==> src/rtl/rca_pkg.sv <==
// ---------------------------------------------------------------------------
// rca_pkg
// Shared constants and types for the 80-bit ripple-carry adder result path.
//   WORD_W    : width of one output word (one 16-bit RCA slice)
//   NUM_WORDS : words per 80-bit result
//   SUM_W     : full adder result width
//   IDX_W     : width of the word index bus
//   state_t   : serializer FSM states (IDLE = empty, SEND = holding a result)
// ---------------------------------------------------------------------------
package rca_pkg;

    localparam int WORD_W    = 16;
    localparam int NUM_WORDS = 5;
    localparam int SUM_W     = 80;
    localparam int IDX_W     = 3;

    typedef enum logic {
        IDLE = 1'b0,
        SEND = 1'b1
    } state_t;

endpackage

==> src/rtl/rca80_result_serializer.sv <==
// ---------------------------------------------------------------------------
// rca80_result_serializer
// Captures one 80-bit adder result (sum + carry out) and streams it downstream
// as NUM_WORDS words of WORD_W bits, least-significant word first, with a
// valid/ready handshake on both sides.
//
// Ports
//   clk        : clock, all state updates on the rising edge
//   rst_n      : synchronous active-low reset
//   in_valid   : upstream result valid
//   in_ready   : serializer can capture a result this cycle
//   S          : 80-bit sum from the adder
//   Cout       : carry out from the adder
//   out_valid  : out_data holds a valid word
//   out_ready  : downstream accepts the word
//   out_data   : current sum word
//   out_idx    : index of the current word (0..NUM_WORDS-1)
//   out_last   : high on the final word only
//   out_cout   : captured carry, shown on the final word only
// ---------------------------------------------------------------------------
module rca80_result_serializer #(
    parameter int WORD_W    = rca_pkg::WORD_W,
    parameter int NUM_WORDS = rca_pkg::NUM_WORDS
) (
    input  logic                       clk,
    input  logic                       rst_n,
    input  logic                       in_valid,
    output logic                       in_ready,
    input  logic [rca_pkg::SUM_W-1:0]  S,
    input  logic                       Cout,
    output logic                       out_valid,
    input  logic                       out_ready,
    output logic [WORD_W-1:0]          out_data,
    output logic [rca_pkg::IDX_W-1:0]  out_idx,
    output logic                       out_last,
    output logic                       out_cout
);

    import rca_pkg::*;

    localparam logic [IDX_W-1:0] LAST_IDX = IDX_W'(NUM_WORDS - 1);

    state_t             r_state;
    state_t             w_nextState;
    logic [SUM_W-1:0]   r_data;
    logic               r_cout;
    logic [IDX_W-1:0]   r_idx;

    logic               w_isLast;
    logic               w_inReady;
    logic               w_outValid;
    logic               w_capture;
    logic               w_beat;
    logic [WORD_W-1:0]  w_word;

    assign w_isLast  = (r_idx == LAST_IDX);
    assign w_capture = in_valid & w_inReady;
    assign w_beat    = w_outValid & out_ready;

    // Select the current word by shifting the captured result down.
    assign w_word = WORD_W'(r_data >> (int'(r_idx) * WORD_W));

    // Handshake outputs and next state. Everything is forced low while reset
    // is asserted, since the reset is synchronous and the state register may
    // still hold a live result until the next edge. While sending, a new
    // result may be accepted only on the final beat, which lets results flow
    // back-to-back without a bubble.
    always_comb begin
        w_inReady   = 1'b0;
        w_outValid  = 1'b0;
        w_nextState = r_state;
        unique case (r_state)
            IDLE: begin
                w_inReady = 1'b1;
                if (in_valid) begin
                    w_nextState = SEND;
                end
            end
            SEND: begin
                w_outValid = 1'b1;
                w_inReady  = w_isLast & out_ready;
                if (w_isLast && out_ready && !in_valid) begin
                    w_nextState = IDLE;
                end
            end
            default: begin
                w_nextState = IDLE;
            end
        endcase
        if (!rst_n) begin
            w_inReady  = 1'b0;
            w_outValid = 1'b0;
        end
    end

    // State register.
    always_ff @(posedge clk) begin
        if (!rst_n) begin
            r_state <= IDLE;
        end else begin
            r_state <= w_nextState;
        end
    end

    // Capture register and word index. A capture always restarts at word 0,
    // which also covers a capture coinciding with the last beat. The index
    // returns to 0 after the last beat so it can never run past the final word.
    always_ff @(posedge clk) begin
        if (!rst_n) begin
            r_data <= '0;
            r_cout <= 1'b0;
            r_idx  <= '0;
        end else if (w_capture) begin
            r_data <= S;
            r_cout <= Cout;
            r_idx  <= '0;
        end else if (w_beat) begin
            r_idx <= w_isLast ? '0 : r_idx + 1'b1;
        end
    end

    // Word outputs are zero whenever no word is being offered.
    assign in_ready  = w_inReady;
    assign out_valid = w_outValid;
    assign out_data  = w_outValid ? w_word : '0;
    assign out_idx   = w_outValid ? r_idx : '0;
    assign out_last  = w_outValid & w_isLast;
    assign out_cout  = w_outValid & w_isLast & r_cout;

endmodule

==> config.mk <==
export PLATFORM = ihp-sg13g2
export DESIGN_NAME = rca80_result_serializer
export DESIGN_NICKNAME = d
export VERILOG_FILES = /design/src/rtl/rca_pkg.sv /design/src/rtl/rca80_result_serializer.sv
export SDC_FILE = /design/constraint.sdc
export NUM_CORES = 1
export LEC_CHECK = 0
export ABC_AREA = 1
export BUFFER_PORTS_ARGS = -buffer_cell sg13g2_buf_2
export CORE_ASPECT_RATIO = 0.5
export CORE_MARGIN = 25
export CORE_UTILIZATION = 41
export DETAILED_ROUTE_END_ITERATION = 16
export GPL_TIMING_DRIVEN = 0
export PLACE_DENSITY_LB_ADDON = 0.3
export SKIP_LAST_GASP = 1
export SLEW_MARGIN = 20
export SYNTH_ARGS = -nofsm -noshare
export SYNTH_HDL_FRONTEND = slang
export SYNTH_SLANG_ARGS = --single-unit
==> constraint.sdc <==
create_clock -name clk -period 1.2 [get_ports clk]
set_clock_uncertainty 0.2 [all_clocks]
set_input_delay 0.12 -clock clk [delete_from_list [all_inputs] [get_ports clk]]
set_output_delay 0.12 -clock clk [all_outputs]
set_load 0.1 [all_outputs]
Word-level counts from Yosys, hierarchy flattened

Index checks and enable logic that the tools add are counted.

Bits in registers: 85
Output and inout port bits: 23

Add/sub/neg operators: 1
Equal/unequal tests: 1
Shift-type cells: 1
Mux-type cells: 10
Bitwise gates (word level): 7
Reduce and logical (&&, ||, !) cells: 4

Operators with widths:

| kind                                                           | count |
|---|---|
| 80-bit by 7-bit right shift with 16-bit output                 | 1 |
| 16-bit 2-to-1 mux                                              | 1 |
| 3-bit 2-to-1 mux                                               | 2 |
| 1-bit bitwise AND                                              | 5 |
| 1-bit 2-to-1 mux                                               | 5 |
| 1-bit case mux with 2 select lines                             | 2 |
| 3-bit by 1-bit adder with 3-bit output (second input constant) | 1 |
| 3-bit equality test (second input constant)                    | 1 |
| 1-bit logical AND                                              | 2 |
| 1-bit NOT                                                      | 2 |
| 2-bit OR reduction                                             | 1 |
| 1-bit logical NOT                                              | 1 |

Longest topological paths before layout

Gate-level depths: netlist of run 1.

Depth after elaboration: 6
Depth in mapped cells: 8
Depth with buffers taken out: 7

Least setup slack after synthesis of run 1

OpenSTA, ideal clock, no wires.

Path type: reg2out
Start: reg r_idx[1]
End: out out_data[10]
Data arrival time: 2323 ps
Data required time: 880 ps
Path slack: -1443 ps
Cell stages (with the launch flop): 7
Buffers on the path: 1
Cells stage by stage: dfrbpq_1 > nor2_2 > nand2_1 > nor2_1 > inv_1 > buf_2 > o21ai_1

Longest elaborated chain between the ends: 2

Ends and longest elaborated chain:

| item                                           | RTL line                       | source |
|---|---|---|
| from (decl)                                    | rca80_result_serializer.sv:47  | `logic [IDX_W-1:0] r_idx;` |
| from (signal assigned)                         | rca80_result_serializer.sv:118 | `r_idx <= w_isLast ? '0 : r_idx + 1'b1;` |
| 80-bit by 7-bit right shift with 16-bit output | rca80_result_serializer.sv:61  | `assign w_word = WORD_W'(r_data >> (int'(r_idx) * WORD_W));` |
| 16-bit 2-to-1 mux                              | rca80_result_serializer.sv:125 | `assign out_data = w_outValid ? w_word : '0;` |
| to (decl)                                      | rca80_result_serializer.sv:33  | `output logic [WORD_W-1:0] out_data,` |

No other way between the ends.

Worst setup path after layout of run 1

Start: reg r_idx[0]
End: out out_data[8]

Same word-level chain as after synthesis.

==> results of run 1 <==
[metal layers]
layer / GRT usage / vias to the layer above / share of wire
Metal2: 0.2807 / 2853 / 0.46
Metal1: - / 2434 / -
Metal4: 0.01474 / 33 / 0.15
Metal3: 0.1521 / 597 / 0.38
Metal5: 0 / - / 0.0039
[area by class of cell]
| type | count | share of cell area |
|---|---|---|
| multi-input combinational | 351 | 0.2285 |
| tie | 85 | 0.04107 |
| clock buffer | 17 | 0.04989 |
| timing repair buffer | 302 | 0.3312 |
| sequential | 85 | 0.2776 |
| inverter | 26 | 0.01051 |
| clock inverter | 11 | 0.003986 |
| buffer | 31 | 0.05725 |
[cell families (layout without fill, tap and decap cells)]
| family | Yosys count | in the layout | synth area share |
|---|---|---|---|
| buffers and inverters | 59 | 387 | 0.07534 |
| and+or+nand+nor | 297 | 297 | 0.3045 |
| AOI/OAI and AO/OA | 54 | 54 | 0.07208 |
| DFF | 85 | 85 | 0.5472 |
| other | 1 | 85 | 0.0009537 |
[cells in the final DEF (no fill, tap or decap)]
cell / n
tiehi: 85
a22oi_1: 33
nand3_1: 83
inv_2: 3
buf_4: 2
a21oi_2: 2
nor2_2: 7
buf_2: 99
nand2_2: 145
inv_4: 2
buf_16: 59
nor2b_1: 1
a21oi_1: 1
dfrbpq_1: 82
nand2b_1: 1
dlygate4sd3_1: 83
buf_8: 52
dfrbpq_2: 3
nand2_1: 58
buf_1: 55
o21ai_1: 18
nor2b_2: 2
inv_1: 32
[power breakdown]
part,internal [mW],switching [mW]
Clock,2.03,1.12
Sequential,4.03,0.0983
Combinational,0.762,0.595
Total,6.82,1.81
[stage by stage]
| step | util | instances | power (mW) | hold slack, ns | setup slack [ns] |
|---|---|---|---|---|---|
| 6_report | 0.8279 | 908 | 8.630 | 0.06583 | -0.5991 |
| 2_1_floorplan | - | 580 | 4.429 | 0.02660 | -0.8844 |
| 3_5_place_dp | 0.5252 | 722 | 4.672 | 0.08010 | -0.6370 |
| 4_1_cts | 0.7719 | 894 | 8.141 | 0.002811 | -0.4731 |
| 5_1_grt | 0.8279 | 908 | 8.759 | 0.03689 | -0.7216 |
| 3_3_place_gp | 0.5112 | 687 | 4.623 | 0.07471 | -0.5589 |
[worst max path at each step]
| stage | from | to | slack, ns | depth (start not counted) |
|---|---|---|---|---|
| after detailed placement | r_idx[1] | out_data[5] | -0.64 | 9 |
| after global placement | r_idx[1] | out_data[5] | -0.56 | 8 |
| after floorplan | r_idx[1] | out_data[10] | -0.88 | 6 |
| after global routing | r_idx[0] | out_data[8] | -0.72 | 10 |
| after CTS | r_idx[0] | out_data[8] | -0.47 | 8 |
| final | r_idx[0] | out_data[8] | -0.60 | 10 |
[critical path, cell delays in order, from the launching register on]
cell	delay (ns)
dfrbpq_2	0.20
buf_1	0.08
inv_2	0.05
nor2_2	0.13
buf_8	0.12
buf_16	0.07
a22oi_1	0.08
nand2_2	0.07
nand2_2	0.06
o21ai_1	0.12
buf_8	0.18
[registers in the layout, indices dropped and copies added (netlist names)]
register / flops
r_idx: 3
r_data: 80
r_cout: 1
r_state: 1
[synth_stat cells, drive strengths merged]
cell type,number
nor2,7
a22oi,33
nand2,203
a21oi,3
tiehi,1
nand3,83
buf,33
inv,26
o21ai,18
nand2b,1
nor2b,3
dfrbpq,85
[timing repair]
item                       CTS  global route
hold buffers                83             0
resized for setup          249           148
pin swaps                   37            50
gates cloned                 0             0
setup endpoints to repair  103           108
setup buffers               63            31
hold endpoints to repair    85             0
==> out/qor.yml, run 1 <==
run_status:
  status: "complete, but fails checks"
  violations: "fanout limit, setup timing"
synth:
  synth_cells: 496
  yosysTopAreaCell: "dfrbpq_1"
  synth_top_area_frac: 0.5472
  seq_area_frac_synth: 0.5472
  synth_cell_type_count: 16
  ys_warn_count: 1
  post_synth.cell_area_avg_um2: 15.35
  syn_area_um2: 7611
  synth_seq_cells: 85
  synthTopCellsByArea: "dfrbpq_1 (55%), nand2_1 (19%), nand3_1 (9.9%)"
grt:
  grt_max_degree: 17
  antenna_found_initial: 0
  grt_pass1_wl_um: 42310
  grt.overflow.total: 0
  gr-usage-all-layers: 0.1080
  grt_pass1_vias: 5402
sta:
  hold_violations: 0
  slew_headroom: 0.8901
  drv_fanout: 1
  setup_tns_ns: -50.52
  min_period_ns: 1.799
  setup_viol: 108
  drv_slew: 0
  clock.fmax_mhz: 555.8
  rsz0062_at_grt: "yes"
  tightestPinTransition_ns: 0.2755
  timing.final.crit_share: 1.499
  fin_ws_ns: -0.5991
detailed_routing:
  vias_per_cell: 6.517
  metal2_length_um: 16720
  vias: 5917
  drt_iter0_markers: 803
  postRouteAntennaNets: 0
  wl_per_cell_um: 39.75
  routed_wirelength_um: 36100
  drcViolationCount: 0
  drtPass1Iterations: 5
  metal3_length_um: 13680
  routed-wl-metal4_um: 5554
clock_tree:
  clk_pin_slew_ns: 0.03
  cts_buffers: 17
  clockRootBuffer: "buf_8"
  insertion_delay_ns: 0.31
  htreeDepth: 4
  clkSinkCount: 85
  tritoncts: "built"
  clockBufferDepth: 2
worst_setup_path:
  criticalPathCategory: "flop to primary output"
  critPathLaunchType: "flop"
  critPathCaptureType: "primary output"
  rr_worst_depth: 12
  ff2ff_setup_slack_ns: -0.55
  worstReg2RegEnd: "r_data[79]"
  cp_max_fo: 8
  crit_arrival_ns: 1.48
  reg2reg_from: "r_idx[1]"
  crit_required_ns: 0.88
place:
  io_buffers: 107
  gp_congestion: 0.4866
  hpwl_um: 16090
  placed_area_um2: 9529
finish:
  design_area_um2: 15020
  area_growth_pct: 97.35
  drive_gt1_frac: 0.4141
  register_area_um2: 4169
  num-fill-cells: 480
  multi_input_area_um2: 3433
  diodes: 0
  nNetsFinal: 984
flow_run:
  cap_violations: 0
die:
  initial_core_util: 0.4195
  die_h_um: 146.3
  dieArea_um2: 35520
  ios: 108
  core_area_um2: 18140
  nWellTaps: 0
  rows: 25
  dieWidth_um: 242.7
min_path:
  min_to: "r_data[64]"
  hold_start: "in_valid"
  hold_depth: 5
  worstHoldPathType: "input pin to flop"
power:
  peakVddDrop_uv: 8537
  leakagePower_nw: 427.4
  p_per_area_nw_per_um2: 574.5
Note: power is estimated with default switching activity, not from simulation.
==> run 2, diff against run 1 <==
Settings changed: PLACE_DENSITY from default to 0.78, PLACE_DENSITY_LB_ADDON 0.3 to default.
==> out/qor.yml, run 2 (synthesis gave the netlist of run 1 again) <==
worst_setup_path:
  ff2ff_setup_slack_ns: -0.67  # was -0.55 ns
  critPathLaunchType: "flop"  # unchanged
  reg2reg_from: "r_idx[0]"  # was r_idx[1]
  cp_top_family: "buffers and inverters"  # unchanged
  criticalPathCategory: "flop to flop"  # was flop to primary output
  crit_arrival_ns: 1.84  # was 1.48 ns
  rr_worst_depth: 13  # was 12
  cp_cell_sequence: "nor2_2, buf_1, nand3_1, buf_2, a21oi_2, buf_8, buf_8, buf_16, buf_16, buf_16, buf_16, nand3_1, nand2_1"  # was buf_1, inv_2, nor2_2, buf_8, buf_16, a22oi_1, nand2_2, nand2_2, o21ai_1, buf_8
  path_common_cell: "buf_16"
  crit_required_ns: 1.17  # was 0.88 ns
  critPathCaptureType: "flop"  # was primary output
  worstReg2RegEnd: "r_data[42]"  # was r_data[79]
  slowest_delay_ns: 0.22  # was 0.20 ns
  worst-path-buf-inv: 8  # was 5
  cp_max_fo: 8  # unchanged
  slowest_stage: "dfrbpq_2"  # unchanged
place:
  io_buffers: 107  # unchanged
  placed_cells: 722  # unchanged
  post-place-ws_ns: -0.6129  # was -0.6370 ns
  gp_congestion: 0.4846  # was 0.4866
  placed_area_um2: 9529  # unchanged
  hpwl_um: 15940  # was 16,090 um
run_status:
  status: "complete, but fails checks"  # unchanged
  violations: "fanout limit, setup timing"  # unchanged
die:
  rows: 25  # unchanged
  dieArea_um2: 35520  # unchanged
  nWellTaps: 0  # unchanged
  core_area_um2: 18140  # unchanged
  die_h_um: 146.3  # unchanged
  initial_core_util: 0.4195  # unchanged
  ios: 108  # unchanged
  dieWidth_um: 242.7  # unchanged
clock_tree:
  clkSinkCount: 85  # unchanged
  insertion_delay_ns: 0.31  # about the same
  clockRootBuffer: "buf_8"  # unchanged
  cts_buffers: 17  # unchanged
  tritoncts: "built"  # unchanged
  htreeDepth: 4  # unchanged
  clk_pin_slew_ns: 0.03  # about the same
  clockBufferDepth: 2  # unchanged
finish:
  num-fill-cells: 444  # was 480
  fin_cells: 888  # was 908
  register_area_um2: 4169  # unchanged
  final_cell_mix: "nand2_2 (152), buf_2 (96), tiehi (85), nand3_1 (83), dlygate4sd3_1 (83)"  # was nand2_2 (145), buf_2 (99), tiehi (85), nand3_1 (83), dlygate4sd3_1 (83)
  final_common_cell: "nand2_2"  # unchanged
  regMostFlops: "r_data"  # unchanged
  nNetsFinal: 964  # was 984
  final_util: 0.8248  # was 0.8279
  largest_reg_flops: 80  # unchanged
  design_area_um2: 14970  # was 15,020 um2
  area_growth_pct: 96.62  # was 97.35%
  multi_input_area_um2: 3464  # was 3433 um2
  reg.largest.list: "r_data (80), r_idx (3)"  # unchanged
  drive_gt1_frac: 0.4245  # was 0.4141
  diodes: 0  # unchanged
grt:
  grt_use_metal3: 0.1646  # was 0.1521
  gr-usage-all-layers: 0.1164  # was 0.1080
  grt.overflow.total: 0  # unchanged
  grt_pass1_vias: 5625  # was 5,402
  top_usage_layer: "Metal2"  # unchanged
  metal2_usage: 0.2931  # was 0.2807
  grt_pass1_wl_um: 45480  # was 42,310 um
  metal4_usage: 0.02382  # was 0.01474
  grt_max_degree: 17  # unchanged
  antenna_found_initial: 0  # unchanged
detailed_routing:
  metal3_length_um: 14440  # was 13,680 um
  drtPass1Iterations: 5  # unchanged
  wl_per_cell_um: 42.95  # was 39.75 um
  vias_per_cell: 6.827  # was 6.517
  routed-wl-metal4_um: 6369  # was 5554 um
  routed_wirelength_um: 38140  # was 36,100 um
  drcViolationCount: 0  # unchanged
  vias: 6062  # was 5,917
  postRouteAntennaNets: 0  # unchanged
  drt_iter0_markers: 1108  # was 803
  metal2_length_um: 16870  # was 16,720 um
sta:
  setup_viol: 108  # unchanged
  fin_ws_ns: -0.6722  # was -0.5991 ns
  drv_fanout: 1  # unchanged
  clock.fmax_mhz: 534.1  # was 555.8 MHz
  whs_ns: 0.1035  # was 0.06583 ns
  timing.final.crit_share: 1.560  # was 1.499
  tightestPinTransition_ns: 0.2991  # was 0.2755 ns
  rsz0062_at_grt: "yes"  # unchanged
  slew_headroom: 0.8807  # was 0.8901
  setup_tns_ns: -55.05  # was -50.52 ns
  min_period_ns: 1.872  # was 1.799 ns
  hold_violations: 0  # unchanged
  drv_slew: 0  # unchanged
power:
  power.total_mw: 8.653  # was 8.630 mW
  peakVddDrop_uv: 10610  # was 8537 uV
  p_per_area_nw_per_um2: 578.2  # was 574.5 nW/um2
  leakagePower_nw: 437.2  # was 427.4 nW
min_path:
  min_to: "r_data[72]"  # was r_data[64]
  hold_start: "r_data[72]"  # was in_valid
  worstHoldPathType: "flop to flop"  # was input pin to flop
  hold_depth: 2  # was 5
flow_run:
  cap_violations: 0  # unchanged
[run 2: cell types whose count changed in the layout (fill, tap and decap cells not counted)]
cell     before  now
inv_1        32   33
buf_1        55   41
a21oi_2       2    3
buf_4         2    1
buf_2        99   96
buf_16       59   64
inv_4         2    1
nand2_1      58   51
nand2_2     145  152
buf_8        52   45
a21oi_1       1    0
[run 2: worst max-delay path by stage]
stage,from,slack [ns],endpoint,cells after the start
global placement,r_idx[1],-0.53,out_data[6],8
detailed placement,r_idx[0],-0.61,r_data[24],9
floorplan,r_idx[1],-0.88,out_data[10],6
global route,r_idx[0],-0.75,r_data[42],13
CTS,r_idx[0],-0.44,out_data[5],9
finish,r_idx[0],-0.67,r_data[42],13
[run 2: repair_timing]
action / in CTS / in global routing
setup buffers: 44 / 28
setup endpoints to repair: 104 / 108
gates resized for setup: 249 / 154
hold buffers: 83 / 0
hold endpoints to repair: 85 / 0
pin swaps: 56 / 54
[run 2: cell type report]
| cell class | instances | share of cell area |
|---|---|---|
| buffer | 31 | 0.05747 |
| clock buffer | 17 | 0.05007 |
| clock inverter | 11 | 0.004001 |
| inverter | 26 | 0.01018 |
| multi-input combinational | 351 | 0.2314 |
| sequential | 85 | 0.2786 |
| tie | 85 | 0.04122 |
| timing repair buffer | 282 | 0.3270 |
[run 2: metal layers]
metal / up-vias / share of wire
Metal1: 2395 / -
Metal3: 746 / 0.38
Metal4: 46 / 0.17
Metal2: 2875 / 0.44
Metal5: - / 0.012
[run 2: worst reg2reg max path, stage by stage (launching register included)]
cell and delay [ns]:
dfrbpq_2 0.22, nor2_2 0.12, buf_1 0.11, nand3_1 0.16, buf_2 0.14, a21oi_2 0.11, buf_8 0.11, buf_8 0.07
buf_16 0.06, buf_16 0.07, buf_16 0.07, buf_16 0.07, nand3_1 0.13, nand2_1 0.12
[run 2: power breakdown]
group / switching [mW] / total [mW] / internal (mW)
combinational: 0.622 / 1.40 / 0.782
sequential: 0.100 / 4.13 / 4.03
clock: 1.09 / 3.12 / 2.03
==> run 3, diff against run 2 <==
Settings changed: CTS_BUF_LIST from default to sg13g2_buf_8, REMOVE_ABC_BUFFERS from default to 1.
==> out/qor.yml, run 3 (synthesis gave the netlist of run 1 again) <==
flow_run:
  cap_violations: 0  # unchanged
sta:
  drv_fanout: 1  # unchanged
  setup_viol: 106  # was 108
  hold_violations: 0  # unchanged
  min_period_ns: 1.687  # was 1.872 ns
  fin_ws_ns: -0.4870  # was -0.6722 ns
  clock.fmax_mhz: 592.8  # was 534.1 MHz
  timing.final.crit_share: 1.406  # was 1.560
  drv_slew: 0  # unchanged
  rsz0062_at_grt: "yes"  # unchanged
  slew_headroom: 0.9193  # was 0.8807
  whs_ns: 0.05923  # was 0.1035 ns
  tightestPinTransition_ns: 0.2024  # was 0.2991 ns
detailed_routing:
  vias: 4747  # was 6,062
  postRouteAntennaNets: 0  # unchanged
  wl_per_cell_um: 27.45  # was 42.95 um
  routed-wl-metal4_um: 1925  # was 6369 um
  drt_iter0_markers: 434  # was 1,108
  metal2_length_um: 13320  # was 16,870 um
  routed_wirelength_um: 23500  # was 38,140 um
  drtPass1Iterations: 4  # was 5
  metal3_length_um: 8254  # was 14,440 um
  drcViolationCount: 0  # unchanged
  vias_per_cell: 5.546  # was 6.827
run_status:
  status: "complete, but fails checks"  # unchanged
  violations: "fanout limit, setup timing"  # unchanged
finish:
  nNetsFinal: 932  # was 964
  largest_reg_flops: 80  # unchanged
  final_cell_mix: "nand2_1 (187), buf_2 (95), tiehi (85)"  # was nand2_2 (152), buf_2 (96), tiehi (85), nand3_1 (83), dlygate4sd3_1 (83)
  area_growth_pct: 66.29  # was 96.62%
  reg.largest.list: "r_data (80), r_idx (3)"  # unchanged
  diodes: 0  # unchanged
  fin_cells: 856  # was 888
  num-fill-cells: 741  # was 444
  regMostFlops: "r_data"  # unchanged
  drive_gt1_frac: 0.2442  # was 0.4245
  final_common_cell: "nand2_1"  # was nand2_2
place:
  placed_cells: 708  # was 722
  gp_congestion: 0.4860  # was 0.4846
  hpwl_um: 14270  # was 15,940 um
  io_buffers: 107  # unchanged
clock_tree:
  insertion_delay_ns: 0.23  # was 0.31 ns
  cts_buffers: 17  # unchanged
  clockRootBuffer: "buf_8"  # unchanged
  tritoncts: "built"  # unchanged
  htreeDepth: 4  # unchanged
  clockBufferDepth: 2  # unchanged
  clkSinkCount: 85  # unchanged
  clk_pin_slew_ns: 0.03  # about the same
die:
  core_area_um2: 18140  # unchanged
  nWellTaps: 0  # unchanged
  die_h_um: 146.3  # unchanged
  ios: 108  # unchanged
  rows: 25  # unchanged
  initial_core_util: 0.4195  # unchanged
  dieArea_um2: 35520  # unchanged
  dieWidth_um: 242.7  # unchanged
power:
  power.total_mw: 6.861  # was 8.653 mW
  clock_power_share: 0.271  # was 0.360
  peakVddDrop_uv: 23690  # was 10,610 uV
  leakagePower_nw: 488.7  # was 437.2 nW
  p_per_area_nw_per_um2: 542.1  # was 578.2 nW/um2
  p_switching_mw: 1.261  # was 1.813 mW
  seqPwrFrac: 0.596  # was 0.478
  comb_power_share: 0.133  # was 0.162
  p_sw_frac: 0.1837  # was 0.2095
  p_int_mw: 5.600  # was 6.840 mW
grt:
  grt_pass1_wl_um: 33310  # was 45,480 um
  grt_max_degree: 17  # unchanged
  gr-usage-all-layers: 0.08286  # was 0.1164
  antenna_found_initial: 0  # unchanged
  grt.overflow.total: 0  # unchanged
  grt_pass1_vias: 4632  # was 5,625
worst_setup_path:
  crit_arrival_ns: 1.59  # was 1.84 ns
  critPathLaunchType: "flop"  # unchanged
  criticalPathCategory: "flop to flop"  # unchanged
  cp_max_fo: 8  # unchanged
  critPathCaptureType: "flop"  # unchanged
  crit_required_ns: 1.10  # was 1.17 ns
min_path:
  worstHoldPathType: "input pin to flop"  # was flop to flop
-- run 3: path summary, 6_finish.rpt --
check	start	end	slack (ns)	depth (start not counted)
min reg2reg	r_data[70]	r_data[70]	0.09	2
max reg2reg	r_idx[1]	r_data[63]	-0.49	14
min	out_ready	r_idx[0]	0.06	6
max	r_idx[1]	r_data[63]	-0.49	14
-- run 3: through the flow --
stage          setup TNS, ns    util  worst slack, ns  area (um2)
6_report              -43.74  0.6976          -0.4870       12660
4_1_cts               -37.13  0.6774          -0.4579       12290
5_1_grt               -52.23  0.6976          -0.5658       12660
3_3_place_gp         -253.89  0.4828           -2.932        8760
2_1_floorplan        -203.27       -           -2.089        7789
3_5_place_dp          -80.72  0.5044           -1.093        9152
-- run 3: area by class of cell --
class	instances	area, um2	area share
Sequential cell	85	4168	0.3293
Clock inverter	11	59.88	0.004730
Timing Repair Buffer	281	4311	0.3406
Tie cell	85	616.9	0.04874
Inverter	26	147.0	0.01161
Multi-Input combinational cell	351	2954	0.2334
Clock buffer	17	401.0	0.03168
-- run 3: metal layers --
metal / GRT usage / share of wire / up-vias
Metal5: 0 / 0 / -
Metal4: 0.004912 / 0.082 / 0
Metal3: 0.1124 / 0.35 / 261
Metal2: 0.2273 / 0.57 / 2156
Metal1: - / - / 2330
-- run 3: timing repair --
item,in CTS,in global routing
gates resized for setup,168,43
hold buffers,83,0
endpoints found under the setup margin,108,108
setup buffers,39,12
endpoints found under the hold margin,84,0
pin swaps,7,9
-- run 3: worst max-delay path, stage by stage, from the launching register on --
cell      delay, ns
dfrbpq_2       0.20
nor2_2         0.08
buf_8          0.09
buf_16         0.06
buf_2          0.08
nand3_1        0.13
buf_1          0.11
nand2_2        0.04
a21oi_2        0.10
buf_8          0.11
buf_2          0.08
buf_8          0.08
buf_8          0.08
nand2_1        0.05
nand2_1        0.07
-- run 3: power groups by stage --
stage	logic [mW]	clock network (mW)	registers (mW)
6_report	0.911	1.86	4.09
2_1_floorplan	0.257	0	4.10
3_5_place_dp	0.469	0	4.11
3_3_place_gp	0.444	0	4.11
5_1_grt	0.973	1.99	4.10
4_1_cts	0.831	1.86	4.08
